`config.mk`:
```
export PLATFORM = ihp-sg13g2
export DESIGN_NAME = gnn_node_seq_flat
export DESIGN_NICKNAME = d
export VERILOG_FILES = /design/src/rtl/gnn_node_seq_if.sv /design/src/rtl/gnn_node_seq.sv /design/src/flat_wrapper.sv
export SDC_FILE = /design/constraint.sdc
export NUM_CORES = 2
export LEC_CHECK = 0
export ABC_CLOCK_PERIOD_IN_PS = 5300
export BUFFER_PORTS_ARGS = -buffer_cell sg13g2_buf_1
export CAP_MARGIN = 20
export CORE_UTILIZATION = 42
export DETAILED_ROUTE_END_ITERATION = 12
export SLEW_MARGIN = 20
export SYNTH_ARGS = -nofsm -noshare
export SYNTH_HDL_FRONTEND = slang
export SYNTH_SLANG_ARGS = --single-unit
```
`constraint.sdc`:
```
create_clock -name clk -period 5.3 [get_ports clk]
set_clock_uncertainty 0.1 [all_clocks]
set_input_delay 1.06 -clock clk [delete_from_list [all_inputs] [get_ports clk]]
set_output_delay 1.06 -clock clk [all_outputs]
set_load 0.005 [all_outputs]
```
`src/rtl/gnn_node_seq_if.sv`:
```
// Port bundle for one gnn_node_seq: input handshake, neighbour ReLU exchange and result handshake.
// A transfer happens on a rising clk edge where valid && ready; valid holds its payload until then.
interface gnn_node_seq_if #(
  parameter int N_IN  = 4,
  parameter int N_HID = 4,
  parameter int N_OUT = 2,
  parameter int N_NBR = 2,
  parameter int IN_W  = 6,
  parameter int W_W   = 5
);
  localparam int HID_W = IN_W + W_W + $clog2(N_IN);
  localparam int AGG_W = HID_W + $clog2(N_NBR + 1);
  localparam int OUT_W = AGG_W + W_W + $clog2(N_HID);

  logic                          in_valid;
  logic                          in_ready;
  logic [N_IN*IN_W-1:0]          x_flat;
  logic [N_IN*N_HID*W_W-1:0]     w_hid_flat;
  logic [N_HID*N_OUT*W_W-1:0]    w_out_flat;
  logic [N_HID*HID_W-1:0]        relu_out;
  logic                          relu_out_valid;
  logic [N_NBR*N_HID*HID_W-1:0]  nbr_relu;
  logic [N_NBR-1:0]              nbr_valid;
  logic [N_OUT*OUT_W-1:0]        out_flat;
  logic                          out_valid;
  logic                          out_ready;
  logic                          busy;
  logic [2:0]                    state_dbg;

  modport master (
    output in_valid, x_flat, w_hid_flat, w_out_flat, nbr_relu, nbr_valid, out_ready,
    input  in_ready, relu_out, relu_out_valid, out_flat, out_valid, busy, state_dbg
  );

  modport slave (
    input  in_valid, x_flat, w_hid_flat, w_out_flat, nbr_relu, nbr_valid, out_ready,
    output in_ready, relu_out, relu_out_valid, out_flat, out_valid, busy, state_dbg
  );
endinterface

```
`src/rtl/gnn_node_seq.sv`:
```
// Time-multiplexed GNN node: x*W_hid -> ReLU -> aggregate with neighbours -> agg*W_out,
// one MAC per hidden unit and one per output unit, stepped by the k and j counters.
module gnn_node_seq #(
  parameter int N_IN     = 4,
  parameter int N_HID    = 4,
  parameter int N_OUT    = 2,
  parameter int N_NBR    = 2,
  parameter int IN_W     = 6,
  parameter int W_W      = 5,
  parameter int AGG_MODE = 0
) (
  input logic           clk,
  input logic           rst_n,
  gnn_node_seq_if.slave bus
);
  localparam int HID_W = IN_W + W_W + $clog2(N_IN);
  localparam int AGG_W = HID_W + $clog2(N_NBR + 1);
  localparam int OUT_W = AGG_W + W_W + $clog2(N_HID);
  localparam int KW    = (N_IN > 1) ? $clog2(N_IN) : 1;
  localparam int JW    = (N_HID > 1) ? $clog2(N_HID) : 1;

  typedef enum logic [2:0] {
    S_IDLE, S_HIDDEN, S_RELU, S_AGG, S_OUTPUT, S_DONE
  } state_t;

  state_t state_q, state_d;

  logic [N_IN*IN_W-1:0]       x_q;
  logic [N_IN*N_HID*W_W-1:0]  wh_q;
  logic [N_HID*N_OUT*W_W-1:0] wo_q;
  logic [KW-1:0]              k_q;
  logic [JW-1:0]              j_q;

  logic signed [HID_W-1:0] acc_h  [N_HID];
  logic signed [HID_W-1:0] prod_h [N_HID];
  logic signed [HID_W-1:0] relu_q [N_HID];
  logic signed [AGG_W-1:0] agg_q  [N_HID];
  logic signed [AGG_W-1:0] agg_d  [N_HID];
  logic signed [OUT_W-1:0] acc_o  [N_OUT];
  logic signed [OUT_W-1:0] prod_o [N_OUT];
  logic signed [OUT_W-1:0] out_q  [N_OUT];
  logic                    relu_valid_q;
  logic                    out_valid_q;

  logic accept, nbr_all, last_k, last_j;

  assign accept  = bus.in_valid && bus.in_ready;
  assign nbr_all = &bus.nbr_valid;
  assign last_k  = (k_q == KW'(N_IN - 1));
  assign last_j  = (j_q == JW'(N_HID - 1));

  assign bus.in_ready       = rst_n && (state_q == S_IDLE);
  assign bus.busy           = (state_q != S_IDLE);
  assign bus.state_dbg      = state_q;
  assign bus.relu_out_valid = relu_valid_q;
  assign bus.out_valid      = out_valid_q;

  for (genvar g = 0; g < N_HID; g++) begin : g_relu
    assign bus.relu_out[g*HID_W +: HID_W] = relu_q[g];
  end
  for (genvar g = 0; g < N_OUT; g++) begin : g_out
    assign bus.out_flat[g*OUT_W +: OUT_W] = out_q[g];
  end

  always_ff @(posedge clk) begin
    if (!rst_n) state_q <= S_IDLE;
    else        state_q <= state_d;
  end

  always_comb begin
    state_d = state_q;
    unique case (state_q)
      S_IDLE:   if (accept)  state_d = S_HIDDEN;
      S_HIDDEN: if (last_k)  state_d = S_RELU;
      S_RELU:                state_d = S_AGG;
      S_AGG:    if (nbr_all) state_d = S_OUTPUT;
      S_OUTPUT: if (last_j)  state_d = S_DONE;
      S_DONE:   if (out_valid_q && bus.out_ready) state_d = S_IDLE;
      default:               state_d = S_IDLE;
    endcase
  end

  // Operands are sign-extended to the accumulator width before multiplying, so no product wraps.
  always_comb begin
    for (int j = 0; j < N_HID; j++) begin
      prod_h[j] = HID_W'($signed(x_q[int'(k_q)*IN_W +: IN_W]))
                * HID_W'($signed(wh_q[(int'(k_q)*N_HID + j)*W_W +: W_W]));
    end
    for (int m = 0; m < N_OUT; m++) begin
      prod_o[m] = OUT_W'(agg_q[j_q])
                * OUT_W'($signed(wo_q[(int'(j_q)*N_OUT + m)*W_W +: W_W]));
    end
  end

  always_comb begin
    logic signed [AGG_W-1:0] sum_v;
    logic signed [HID_W-1:0] max_v;
    logic signed [HID_W-1:0] nbr_v;
    sum_v = '0;
    max_v = '0;
    nbr_v = '0;
    for (int j = 0; j < N_HID; j++) begin
      sum_v = AGG_W'(relu_q[j]);
      max_v = relu_q[j];
      for (int n = 0; n < N_NBR; n++) begin
        nbr_v = $signed(bus.nbr_relu[(n*N_HID + j)*HID_W +: HID_W]);
        sum_v = sum_v + AGG_W'(nbr_v);
        if (nbr_v > max_v) max_v = nbr_v;
      end
      agg_d[j] = (AGG_MODE != 0) ? AGG_W'(max_v) : sum_v;
    end
  end

  always_ff @(posedge clk) begin
    if (!rst_n) begin
      x_q          <= '0;
      wh_q         <= '0;
      wo_q         <= '0;
      k_q          <= '0;
      j_q          <= '0;
      relu_valid_q <= 1'b0;
      out_valid_q  <= 1'b0;
      for (int j = 0; j < N_HID; j++) begin
        acc_h[j]  <= '0;
        relu_q[j] <= '0;
        agg_q[j]  <= '0;
      end
      for (int m = 0; m < N_OUT; m++) begin
        acc_o[m] <= '0;
        out_q[m] <= '0;
      end
    end else begin
      unique case (state_q)
        S_IDLE: if (accept) begin
          x_q  <= bus.x_flat;
          wh_q <= bus.w_hid_flat;
          wo_q <= bus.w_out_flat;
          k_q  <= '0;
          j_q  <= '0;
          for (int j = 0; j < N_HID; j++) acc_h[j] <= '0;
          for (int m = 0; m < N_OUT; m++) acc_o[m] <= '0;
        end
        S_HIDDEN: begin
          for (int j = 0; j < N_HID; j++) acc_h[j] <= acc_h[j] + prod_h[j];
          k_q <= last_k ? '0 : k_q + 1'b1;
        end
        S_RELU: begin
          for (int j = 0; j < N_HID; j++) relu_q[j] <= acc_h[j][HID_W-1] ? '0 : acc_h[j];
          relu_valid_q <= 1'b1;
        end
        S_AGG: if (nbr_all) begin
          for (int j = 0; j < N_HID; j++) agg_q[j] <= agg_d[j];
        end
        S_OUTPUT: begin
          for (int m = 0; m < N_OUT; m++) acc_o[m] <= acc_o[m] + prod_o[m];
          j_q <= last_j ? '0 : j_q + 1'b1;
          if (last_j) begin
            for (int m = 0; m < N_OUT; m++) out_q[m] <= acc_o[m] + prod_o[m];
            out_valid_q  <= 1'b1;
            relu_valid_q <= 1'b0;
          end
        end
        S_DONE: if (bus.out_ready) out_valid_q <= 1'b0;
        default: ;
      endcase
    end
  end
endmodule

```
`src/flat_wrapper.sv`:
```
// flat-port wrapper written by rule: the top's interface ports become plain ports
module gnn_node_seq_flat 
#(
  parameter int N_IN     = 4,
  parameter int N_HID    = 4,
  parameter int N_OUT    = 2,
  parameter int N_NBR    = 2,
  parameter int IN_W     = 6,
  parameter int W_W      = 5,
  parameter int AGG_MODE = 0
)
  (clk, rst_n, bus_in_valid, bus_x_flat, bus_w_hid_flat, bus_w_out_flat, bus_nbr_relu, bus_nbr_valid, bus_out_ready, bus_in_ready, bus_relu_out, bus_relu_out_valid, bus_out_flat, bus_out_valid, bus_busy, bus_state_dbg);
  gnn_node_seq_if #(.N_IN(N_IN), .N_HID(N_HID), .N_OUT(N_OUT), .N_NBR(N_NBR), .IN_W(IN_W), .W_W(W_W)) bus_i ();
  input logic clk;
  input logic rst_n;
  input wire logic [$bits(bus_i.in_valid)-1:0] bus_in_valid;
  input wire logic [$bits(bus_i.x_flat)-1:0] bus_x_flat;
  input wire logic [$bits(bus_i.w_hid_flat)-1:0] bus_w_hid_flat;
  input wire logic [$bits(bus_i.w_out_flat)-1:0] bus_w_out_flat;
  input wire logic [$bits(bus_i.nbr_relu)-1:0] bus_nbr_relu;
  input wire logic [$bits(bus_i.nbr_valid)-1:0] bus_nbr_valid;
  input wire logic [$bits(bus_i.out_ready)-1:0] bus_out_ready;
  output wire logic [$bits(bus_i.in_ready)-1:0] bus_in_ready;
  output wire logic [$bits(bus_i.relu_out)-1:0] bus_relu_out;
  output wire logic [$bits(bus_i.relu_out_valid)-1:0] bus_relu_out_valid;
  output wire logic [$bits(bus_i.out_flat)-1:0] bus_out_flat;
  output wire logic [$bits(bus_i.out_valid)-1:0] bus_out_valid;
  output wire logic [$bits(bus_i.busy)-1:0] bus_busy;
  output wire logic [$bits(bus_i.state_dbg)-1:0] bus_state_dbg;
  assign bus_i.in_valid = bus_in_valid;
  assign bus_i.x_flat = bus_x_flat;
  assign bus_i.w_hid_flat = bus_w_hid_flat;
  assign bus_i.w_out_flat = bus_w_out_flat;
  assign bus_i.nbr_relu = bus_nbr_relu;
  assign bus_i.nbr_valid = bus_nbr_valid;
  assign bus_i.out_ready = bus_out_ready;
  assign bus_in_ready = bus_i.in_ready;
  assign bus_relu_out = bus_i.relu_out;
  assign bus_relu_out_valid = bus_i.relu_out_valid;
  assign bus_out_flat = bus_i.out_flat;
  assign bus_out_valid = bus_i.out_valid;
  assign bus_busy = bus_i.busy;
  assign bus_state_dbg = bus_i.state_dbg;
  gnn_node_seq #(.N_IN(N_IN), .N_HID(N_HID), .N_OUT(N_OUT), .N_NBR(N_NBR), .IN_W(IN_W), .W_W(W_W), .AGG_MODE(AGG_MODE)) u_core (.clk(clk), .rst_n(rst_n), .bus(bus_i));
endmodule
```
`ihp-sg13g2_excerpts/config.mk`:
```
# Some lines of ihp-sg13g2/config.mk
# A value set with ?= is a default, which the design's own settings replace.
export DONT_USE_CELLS += \
sg13g2_lgcp_1 \
sg13g2_sighold \
sg13g2_slgcp_1 \
sg13g2_dfrbp_2
export MIN_ROUTING_LAYER    ?= Metal2
export MAX_ROUTING_LAYER    ?= Metal5
```
`ihp-sg13g2_excerpts/tech.lef`:
```
# Some lines of ihp-sg13g2/lef/sg13g2_tech.lef
LAYER Metal1
  TYPE ROUTING ;
  DIRECTION HORIZONTAL ;
  PITCH 0.42 ;
  WIDTH 0.16 ;
END Metal1
LAYER Metal2
  TYPE ROUTING ;
  DIRECTION VERTICAL ;
  PITCH 0.48 ;
  WIDTH 0.20 ;
END Metal2
LAYER Metal3
  TYPE ROUTING ;
  DIRECTION HORIZONTAL ;
  PITCH 0.42 ;
  WIDTH 0.20 ;
END Metal3
LAYER Metal4
  TYPE ROUTING ;
  DIRECTION VERTICAL ;
  PITCH 0.48 ;
  WIDTH 0.20 ;
END Metal4
LAYER Metal5
  TYPE ROUTING ;
  DIRECTION HORIZONTAL ;
  PITCH 0.42 ;
  WIDTH 0.20 ;
END Metal5
# Some lines of ihp-sg13g2/lef/sg13g2_stdcell.lef
SITE CoreSite
  CLASS CORE ;
  SIZE 0.48 BY 3.78 ;
END CoreSite
```
`ihp-sg13g2_excerpts/setRC.tcl`:
```
# Some lines of ihp-sg13g2/setRC.tcl
# kohm/um and pF/um, for estimates until the routed wires are extracted.
set_layer_rc -layer Metal2 -resistance 2.53519E-03 -capacitance 1.69121E-04
set_layer_rc -layer Metal3 -resistance 1.54329E-03 -capacitance 1.82832E-04
set_layer_rc -layer Metal4 -resistance 6.31424E-04 -capacitance 1.66454E-04
set_layer_rc -layer Metal5 -resistance 6.84051E-04 -capacitance 8.57431E-05
set_wire_rc -signal -resistance 2.07259E-03 -capacitance 1.73072E-04
set_wire_rc -clock -resistance 2.48603E-03 -capacitance 1.44812E-04
```
`ihp-sg13g2_excerpts/cells.lib`:
```
/* Parts of the Liberty data used for synthesis and timing (excerpt, values as in the source).
   Cells: for some kinds of gate, the type with the most total area after synthesis. Some cells of
   the worst setup path after synthesis are included. Some of that path's arcs have their delay
   table, in full. Other cells, attributes and tables are omitted. */
/* ihp-sg13g2/lib/sg13g2_stdcell_typ_1p20V_25C.lib */
library (sg13g2_stdcell_typ_1p20V_25C) {
  delay_model : table_lookup;
  capacitive_load_unit (1,pf);
  leakage_power_unit : "1pW";
  time_unit : "1ns";
  voltage_unit : "1V";
  nom_temperature : 25;
  nom_voltage : 1.2;
  operating_conditions (sg13g2_stdcell_typ_1p20V_25C) {
    process : 1;
    temperature : 25;
    voltage : 1.2;
  }
  lu_table_template (TIMING_DELAY_7x7ds1) {
    variable_1 : input_net_transition;
    variable_2 : total_output_net_capacitance;
  }
  cell (sg13g2_buf_1) {
    area : 7.2576;
    cell_leakage_power : 110.317;
    pin (X) {
      direction : "output";
      function : "A";
      max_capacitance : 0.3;
    }
    pin (A) {
      direction : "input";
      capacitance : 0.00226339;
    }
  }
  cell (sg13g2_buf_8) {
    area : 23.5872;
    pin (X) {
      direction : "output";
      function : "A";
      max_capacitance : 2.4;
      timing () {
        related_pin : "A";
        timing_sense : positive_unate;
        timing_type : combinational;
        cell_fall (TIMING_DELAY_7x7ds1) {
          index_1 ("0.0186, 0.0966, 0.174, 0.3294, 0.6408, 1.263, 2.5074");
          index_2 ("0.001, 0.1872, 0.312, 0.5184, 0.864, 1.44, 2.4");
          values ( \
            "0.0630408, 0.128584, 0.164302, 0.222447, 0.319423, 0.480942, 0.749679", \
            "0.100198, 0.166951, 0.202729, 0.260967, 0.357986, 0.519298, 0.787991", \
            "0.124937, 0.193854, 0.229647, 0.287936, 0.384826, 0.546217, 0.814808", \
            "0.160674, 0.234479, 0.270332, 0.328381, 0.425315, 0.58644, 0.855168", \
            "0.209615, 0.292884, 0.329405, 0.386781, 0.483137, 0.643491, 0.912004", \
            "0.270826, 0.368124, 0.405768, 0.465241, 0.5607, 0.720198, 0.98756", \
            "0.347584, 0.465706, 0.509064, 0.569767, 0.666411, 0.82741, 1.09411" \
          );
        }
      }
    }
    pin (A) {
      direction : "input";
      capacitance : 0.00856578;
    }
  }
  cell (sg13g2_dfrbpq_1) {
    area : 48.9888;
    cell_leakage_power : 510.516;
    pin (Q) {
      direction : "output";
      function : "IQ";
      max_capacitance : 0.3;
      timing () {
        related_pin : "CLK";
        timing_sense : non_unate;
        timing_type : rising_edge;
        cell_rise (TIMING_DELAY_7x7ds1) {
          index_1 ("0.0186, 0.0966, 0.174, 0.3294, 0.6408, 1.263, 2.5074");
          index_2 ("0.001, 0.0234, 0.039, 0.0648, 0.108, 0.18, 0.3");
          values ( \
            "0.156312, 0.221556, 0.264872, 0.336742, 0.456284, 0.655461, 0.98727", \
            "0.193883, 0.259702, 0.303134, 0.374646, 0.494267, 0.693571, 1.02603", \
            "0.219552, 0.28525, 0.328671, 0.400172, 0.519756, 0.718981, 1.05283", \
            "0.258003, 0.323679, 0.367198, 0.438686, 0.558207, 0.75734, 1.0894", \
            "0.313349, 0.378983, 0.422406, 0.494019, 0.613563, 0.812697, 1.14462", \
            "0.389671, 0.455303, 0.498808, 0.570266, 0.689911, 0.889149, 1.22102", \
            "0.492522, 0.55849, 0.601935, 0.673454, 0.793027, 0.992345, 1.32417" \
          );
        }
      }
    }
    pin (CLK) {
      direction : "input";
      capacitance : 0.00276968;
    }
    pin (D) {
      direction : "input";
      capacitance : 0.00141962;
    }
    pin (RESET_B) {
      direction : "input";
      capacitance : 0.00508666;
    }
    ff (IQ,IQN) {
      clear : "RESET_B'";
      clocked_on : "CLK";
      next_state : "D";
    }
  }
  cell (sg13g2_nand2_1) {
    area : 7.2576;
    cell_leakage_power : 81.2456;
    pin (Y) {
      direction : "output";
      function : "!(A*B)";
      max_capacitance : 0.3;
    }
    pin (A) {
      direction : "input";
      capacitance : 0.00288593;
    }
    pin (B) {
      direction : "input";
      capacitance : 0.00297812;
    }
  }
  cell (sg13g2_o21ai_1) {
    area : 9.072;
    cell_leakage_power : 126.64;
    pin (Y) {
      direction : "output";
      function : "!((A1+A2)*B1)";
      max_capacitance : 0.3;
    }
    pin (A1) {
      direction : "input";
      capacitance : 0.00337155;
    }
    pin (A2) {
      direction : "input";
      capacitance : 0.0033406;
    }
    pin (B1) {
      direction : "input";
      capacitance : 0.00320963;
    }
  }
  cell (sg13g2_xnor2_1) {
    area : 14.5152;
    cell_leakage_power : 194.767;
    pin (Y) {
      direction : "output";
      function : "!(A^B)";
      max_capacitance : 0.3;
    }
    pin (A) {
      direction : "input";
      capacitance : 0.00562179;
    }
    pin (B) {
      direction : "input";
      capacitance : 0.00508831;
    }
  }
}
```
The excerpt's cells in the synthesized netlist
- cells by type (cell type ; count ; total area (µm²)):
    dfrbpq_1 ; 403 ; 19742.5
    xnor2_1 ; 456 ; 6618.9
    o21ai_1 ; 661 ; 5996.6
    nand2_1 ; 532 ; 3861.0
    buf_1 ; 440 ; 3193.3
    buf_8 ; 10 ; 235.9
    types not in the excerpt (34) ; 2565 ; 26009.0
    total ; 5067 ; 65657.2

Worst setup path after synthesis, arc by arc
Ideal clock, no wire load.
- path kind: register to register
- launch clock arrival: 0.0000 ns
- arc by arc (cell type ; arc ; transitions ; slew at the input (ns) ; output load (pF) ; cell delay (ns)):
    dfrbpq_1 ; CLK->Q ; rise->rise ; 0.0000 ; 0.0173 ; 0.1948
    buf_16 ; A->X ; rise->rise ; 0.0798 ; 0.0579 ; 0.0969
    mux4_1 ; S0->X ; rise->fall ; 0.0309 ; 0.0084 ; 0.2279
    buf_8 ; A->X ; fall->fall ; 0.0551 ; 0.0316 ; 0.0913
    nand2b_2 ; A_N->Y ; fall->fall ; 0.0285 ; 0.0084 ; 0.1059
    buf_8 ; A->X ; fall->fall ; 0.0426 ; 0.0169 ; 0.0801
    xor2_1 ; B->X ; fall->rise ; 0.0228 ; 0.0209 ; 0.1702
    xor2_1 ; B->X ; rise->rise ; 0.1996 ; 0.0081 ; 0.1742
    mux2_1 ; S->X ; rise->fall ; 0.1022 ; 0.0054 ; 0.1865
    and4_1 ; D->X ; fall->fall ; 0.0427 ; 0.0059 ; 0.1008
    nor4_1 ; B->Y ; fall->rise ; 0.0329 ; 0.0089 ; 0.2099
    a221oi_1 ; C1->Y ; rise->fall ; 0.2109 ; 0.0106 ; 0.1119
    [7 not listed] ; -- ; -- ; -- ; -- ; --
    o21ai_1 ; B1->Y ; rise->fall ; 0.0665 ; 0.0026 ; 0.0507
    a21o_1 ; B1->X ; fall->fall ; 0.0476 ; 0.0029 ; 0.1078
    a221oi_1 ; B1->Y ; fall->rise ; 0.0282 ; 0.0039 ; 0.1244
    buf_4 ; A->X ; rise->rise ; 0.1185 ; 0.0125 ; 0.1306
    o21ai_1 ; A1->Y ; rise->fall ; 0.0344 ; 0.0060 ; 0.0732
    a221oi_1 ; A2->Y ; fall->rise ; 0.0657 ; 0.0099 ; 0.2169
    o21ai_1 ; A1->Y ; rise->fall ; 0.1931 ; 0.0029 ; 0.1028
    nand4_1 ; B->Y ; fall->rise ; 0.0576 ; 0.0039 ; 0.0546
    buf_4 ; A->X ; rise->rise ; 0.0456 ; 0.0160 ; 0.0976
    mux2_2 ; S->X ; rise->fall ; 0.0344 ; 0.0107 ; 0.1834
    and2_1 ; B->X ; fall->fall ; 0.0482 ; 0.0027 ; 0.0795
    mux2_1 ; A0->X ; fall->fall ; 0.0222 ; 0.0014 ; 0.1001
- arrival: 3.9263 ns
- data required time: 5.0781 ns
- slack: 1.1518 ns

==> results.sh <==
export IMPL_status="complete, no violations"
export IMPL_worstPathArrival_ns=5.02
export IMPL_pwr_density_cell_mw_per_mm2=145
export IMPL_h_tree_depth=3
export IMPL_antenna_found_initial=1
export IMPL_yosysTopAreaCellShare_pct=30.1
export IMPL_final_nets=5949
export IMPL_clockBufferDepth=3
export IMPL_post_synth_num_cell_types=40
export IMPL_wirelength_mm=150
export IMPL_max_stage_delay_ns=0.33
export IMPL_yosysMostFrequentCell="o21ai_1"
export IMPL_p_leak_nw=5460
export IMPL_fin_ws_ns=0.367
export IMPL_yosysSeqAreaShare_pct=30.1
export IMPL_synthTopCellsByCount="o21ai_1 (661), nand2_1 (532), xnor2_1 (456), buf_1 (440), dfrbpq_1 (403)"
export IMPL_grt_pass1_wl_mm=225
export IMPL_maxCapViolCount=0
export IMPL_slew_viol_final=0
export IMPL_dp_slack_ns=0.160
export IMPL_peakVddDrop_mv=15.8
export IMPL_n_fill_cell=9613
export IMPL_yosys_warnings=1
export IMPL_final_layout_size_suffix_gt1_share_pct=1.75
export IMPL_io_buffer_count=352
export IMPL_yosys_area_top_type="dfrbpq_1"
export IMPL_setup_viol=0
export IMPL_grt_max_degree=9
export IMPL_crit_path_max_fanout=8
export IMPL_path_class="reg2reg"
export IMPL_period_share_pct=93.1
export IMPL_synth_area_mm2=0.0657
export IMPL_syn_inst=5067
export IMPL_tritoncts="built"
export IMPL_drc=0
export IMPL_clkLatencyLatePin_ns=0.31
export IMPL_slew_headroom_pct=66.3
export IMPL_dr_pass1_iters=5
export IMPL_fp_dieW_um=430
export IMPL_end_kind="flop"
export IMPL_areaGrowthSynthToFinish_pct=10.0
export IMPL_first_global_vias=32955
export IMPL_ant_nets=0
export IMPL_die_h_um=430
export IMPL_place_congestion=0.540
export IMPL_routed_via_density=6.09
export IMPL_hold_ws_ns=0.179
export IMPL_holdCritPathClass="reg2reg"
export IMPL_root_buffer="buf_16"
export IMPL_gr_total_overflow=0
export IMPL_path_clk_slew_ns=0.03
export IMPL_initialDrtViolationCount=2061
export IMPL_syn_avg_cell_area_um2=13.0
export IMPL_fmaxAchievable_ghz=0.203
export IMPL_hold_violations=0
export IMPL_rows=104
export IMPL_slowest_stage="mux4_1"
export IMPL_grtUsageTotal_pct=10.2
export IMPL_fin_area_mm2=0.0722
export IMPL_cts_sinks=403
export IMPL_ys_flop_type="dfrbpq_1"
export IMPL_min_period_ns=4.93
export IMPL_synth_area_leaders="dfrbpq_1 (30%), xnor2_1 (10%), o21ai_1 (9.1%)"
export IMPL_synth_seq_cells=403
export IMPL_taps=0
export IMPL_coreArea_mm2=0.155
export IMPL_worst_slew_pin_slew_ns=0.844
export IMPL_die_area_mm2=0.185
export IMPL_wire_per_inst_um=26.3
export IMPL_initial_core_util_pct=42.3
export IMPL_via_count=34693
export IMPL_placed_area_mm2=0.0691
export IMPL_ios=357
export IMPL_stdcell_count=5701
export IMPL_drv_fanout=0
export IMPL_startpoint_type="flop"
export IMPL_crit_required_ns=5.39
export IMPL_setup_tns_ns=0
export IMPL_dp_hpwl_mm=124
export IMPL_numCtsBuffers=60
export IMPL_dp_cells=5616
==> state kept, by name, summed over array words and instances, names as in the netlist, named ones only <==
| register | count |
|---|---|
| u_core.bus.out_valid | 1 |
| u_core.wh_q | 80 |
| u_core.relu_q | 48 |
| u_core.out_q | 44 |
| u_core.bus.relu_out_valid | 1 |
| u_core.acc_h | 52 |
| u_core.j_q | 2 |
| u_core.wo_q | 40 |
| u_core.k_q | 2 |
| u_core.acc_o | 44 |
| u_core.agg_q | 60 |
| u_core.x_q | 24 |
| u_core.bus.state_dbg | 3 |
==> through the flow <==
step / utilization, % / power (mW)
after floorplan: - / 7.00
after global placement: 44.5 / 7.64
after detailed placement: 44.5 / 7.70
after CTS: 46.4 / 10.5
after global routing: 46.5 / 11.0
final: 46.5 / 10.5
==> cell families after synthesis <==
kind of cell | count (synthesis) | synth area share, %
other | 2 | 0.0221
XOR/XNOR | 651 | 14.4
AND/OR/NAND/NOR | 1740 | 22.7
multiplexers | 77 | 3.68
buffers and inverters | 929 | 10.1
flip-flops | 403 | 30.1
AO/OA/AOI/OAI | 1265 | 19.0
==> cells in the final DEF (no fill, tap or decap), types with 11 or more instances in the layout <==
| cell | count |
|---|---|
| a21o_1 | 138 |
| a21oi_1 | 264 |
| a221oi_1 | 42 |
| a22oi_1 | 156 |
| and2_1 | 90 |
| and3_1 | 24 |
| and4_1 | 12 |
| buf_1 | 702 |
| buf_16 | 65 |
| buf_2 | 11 |
| dfrbpq_1 | 402 |
| inv_1 | 375 |
| mux2_1 | 24 |
| mux4_1 | 51 |
| nand2_1 | 532 |
| nand2b_1 | 104 |
| nand3_1 | 334 |
| nand3b_1 | 26 |
| nand4_1 | 40 |
| nor2_1 | 287 |
| nor2b_1 | 76 |
| nor3_1 | 105 |
| nor4_1 | 26 |
| o21ai_1 | 661 |
| or2_1 | 35 |
| or3_1 | 28 |
| tiehi | 403 |
| xnor2_1 | 456 |
| xor2_1 | 195 |
==> worst max-delay path: cells and delay by family, from the launching register on <==
kind                      cells  cell delay (ns)
and+or+nand+nor               4             0.73
muxes                         3             0.66
AOI/OAI and AO/OA            12             1.97
xor gates and xnor gates      2             0.45
buffers and inverters         4             0.68
DFF                           1             0.23
==> layout make-up <==
cell class,count,area [µm²],area share (%)
Antenna cell,1,5.44,0.00754
Tie cell,407,2950,4.09
Timing Repair Buffer,716,5270,7.29
Clock buffer,65,2950,4.08
Sequential cell,403,19700,27.3
Inverter,374,2040,2.82
Multi-Input combinational cell,3733,39300,54.4
Clock inverter,2,16.3,0.0226
==> report_power, final <==
part           total [mW]  switching (mW)  internal, mW
Sequential           4.63           0.133          4.50
Combinational        3.08            1.91          1.16
Clock                2.77           0.981          1.78
Total                10.5            3.03          7.45
==> path summary, 6_finish.rpt <==
| kind | from | to | cells after the start | slack [ns] |
|---|---|---|---|---|
| max | u_core.j_q[0]$_SDFFE_PN0P_ | u_core.acc_o[0][21]$_SDFFCE_PN0P_ | 25 | 0.37 |
| min | u_core.out_q[0][0]$_SDFFCE_PN0P_ | u_core.out_q[0][0]$_SDFFCE_PN0P_ | 2 | 0.18 |
| max reg2reg | u_core.j_q[0]$_SDFFE_PN0P_ | u_core.acc_o[0][21]$_SDFFCE_PN0P_ | 25 | 0.37 |
| min reg2reg | u_core.out_q[0][0]$_SDFFCE_PN0P_ | u_core.out_q[0][0]$_SDFFCE_PN0P_ | 2 | 0.18 |
==> routing by layer <==
metal   vias up  track usage, %  wire [µm]
Metal5        -               0        121
Metal3      962            15.8      63800
Metal4       13           0.315       7050
Metal2    15633            25.4      78700
Metal1    18085               -          -
==> repair_timing <==
action                     in CTS  in global routing
setup endpoints to repair       0                 19
setup buffers                   0                 17
hold endpoints to repair        0                  0
hold buffers                    0                  0
resized for setup               0                  4
(Power assumes the default switching activity.)
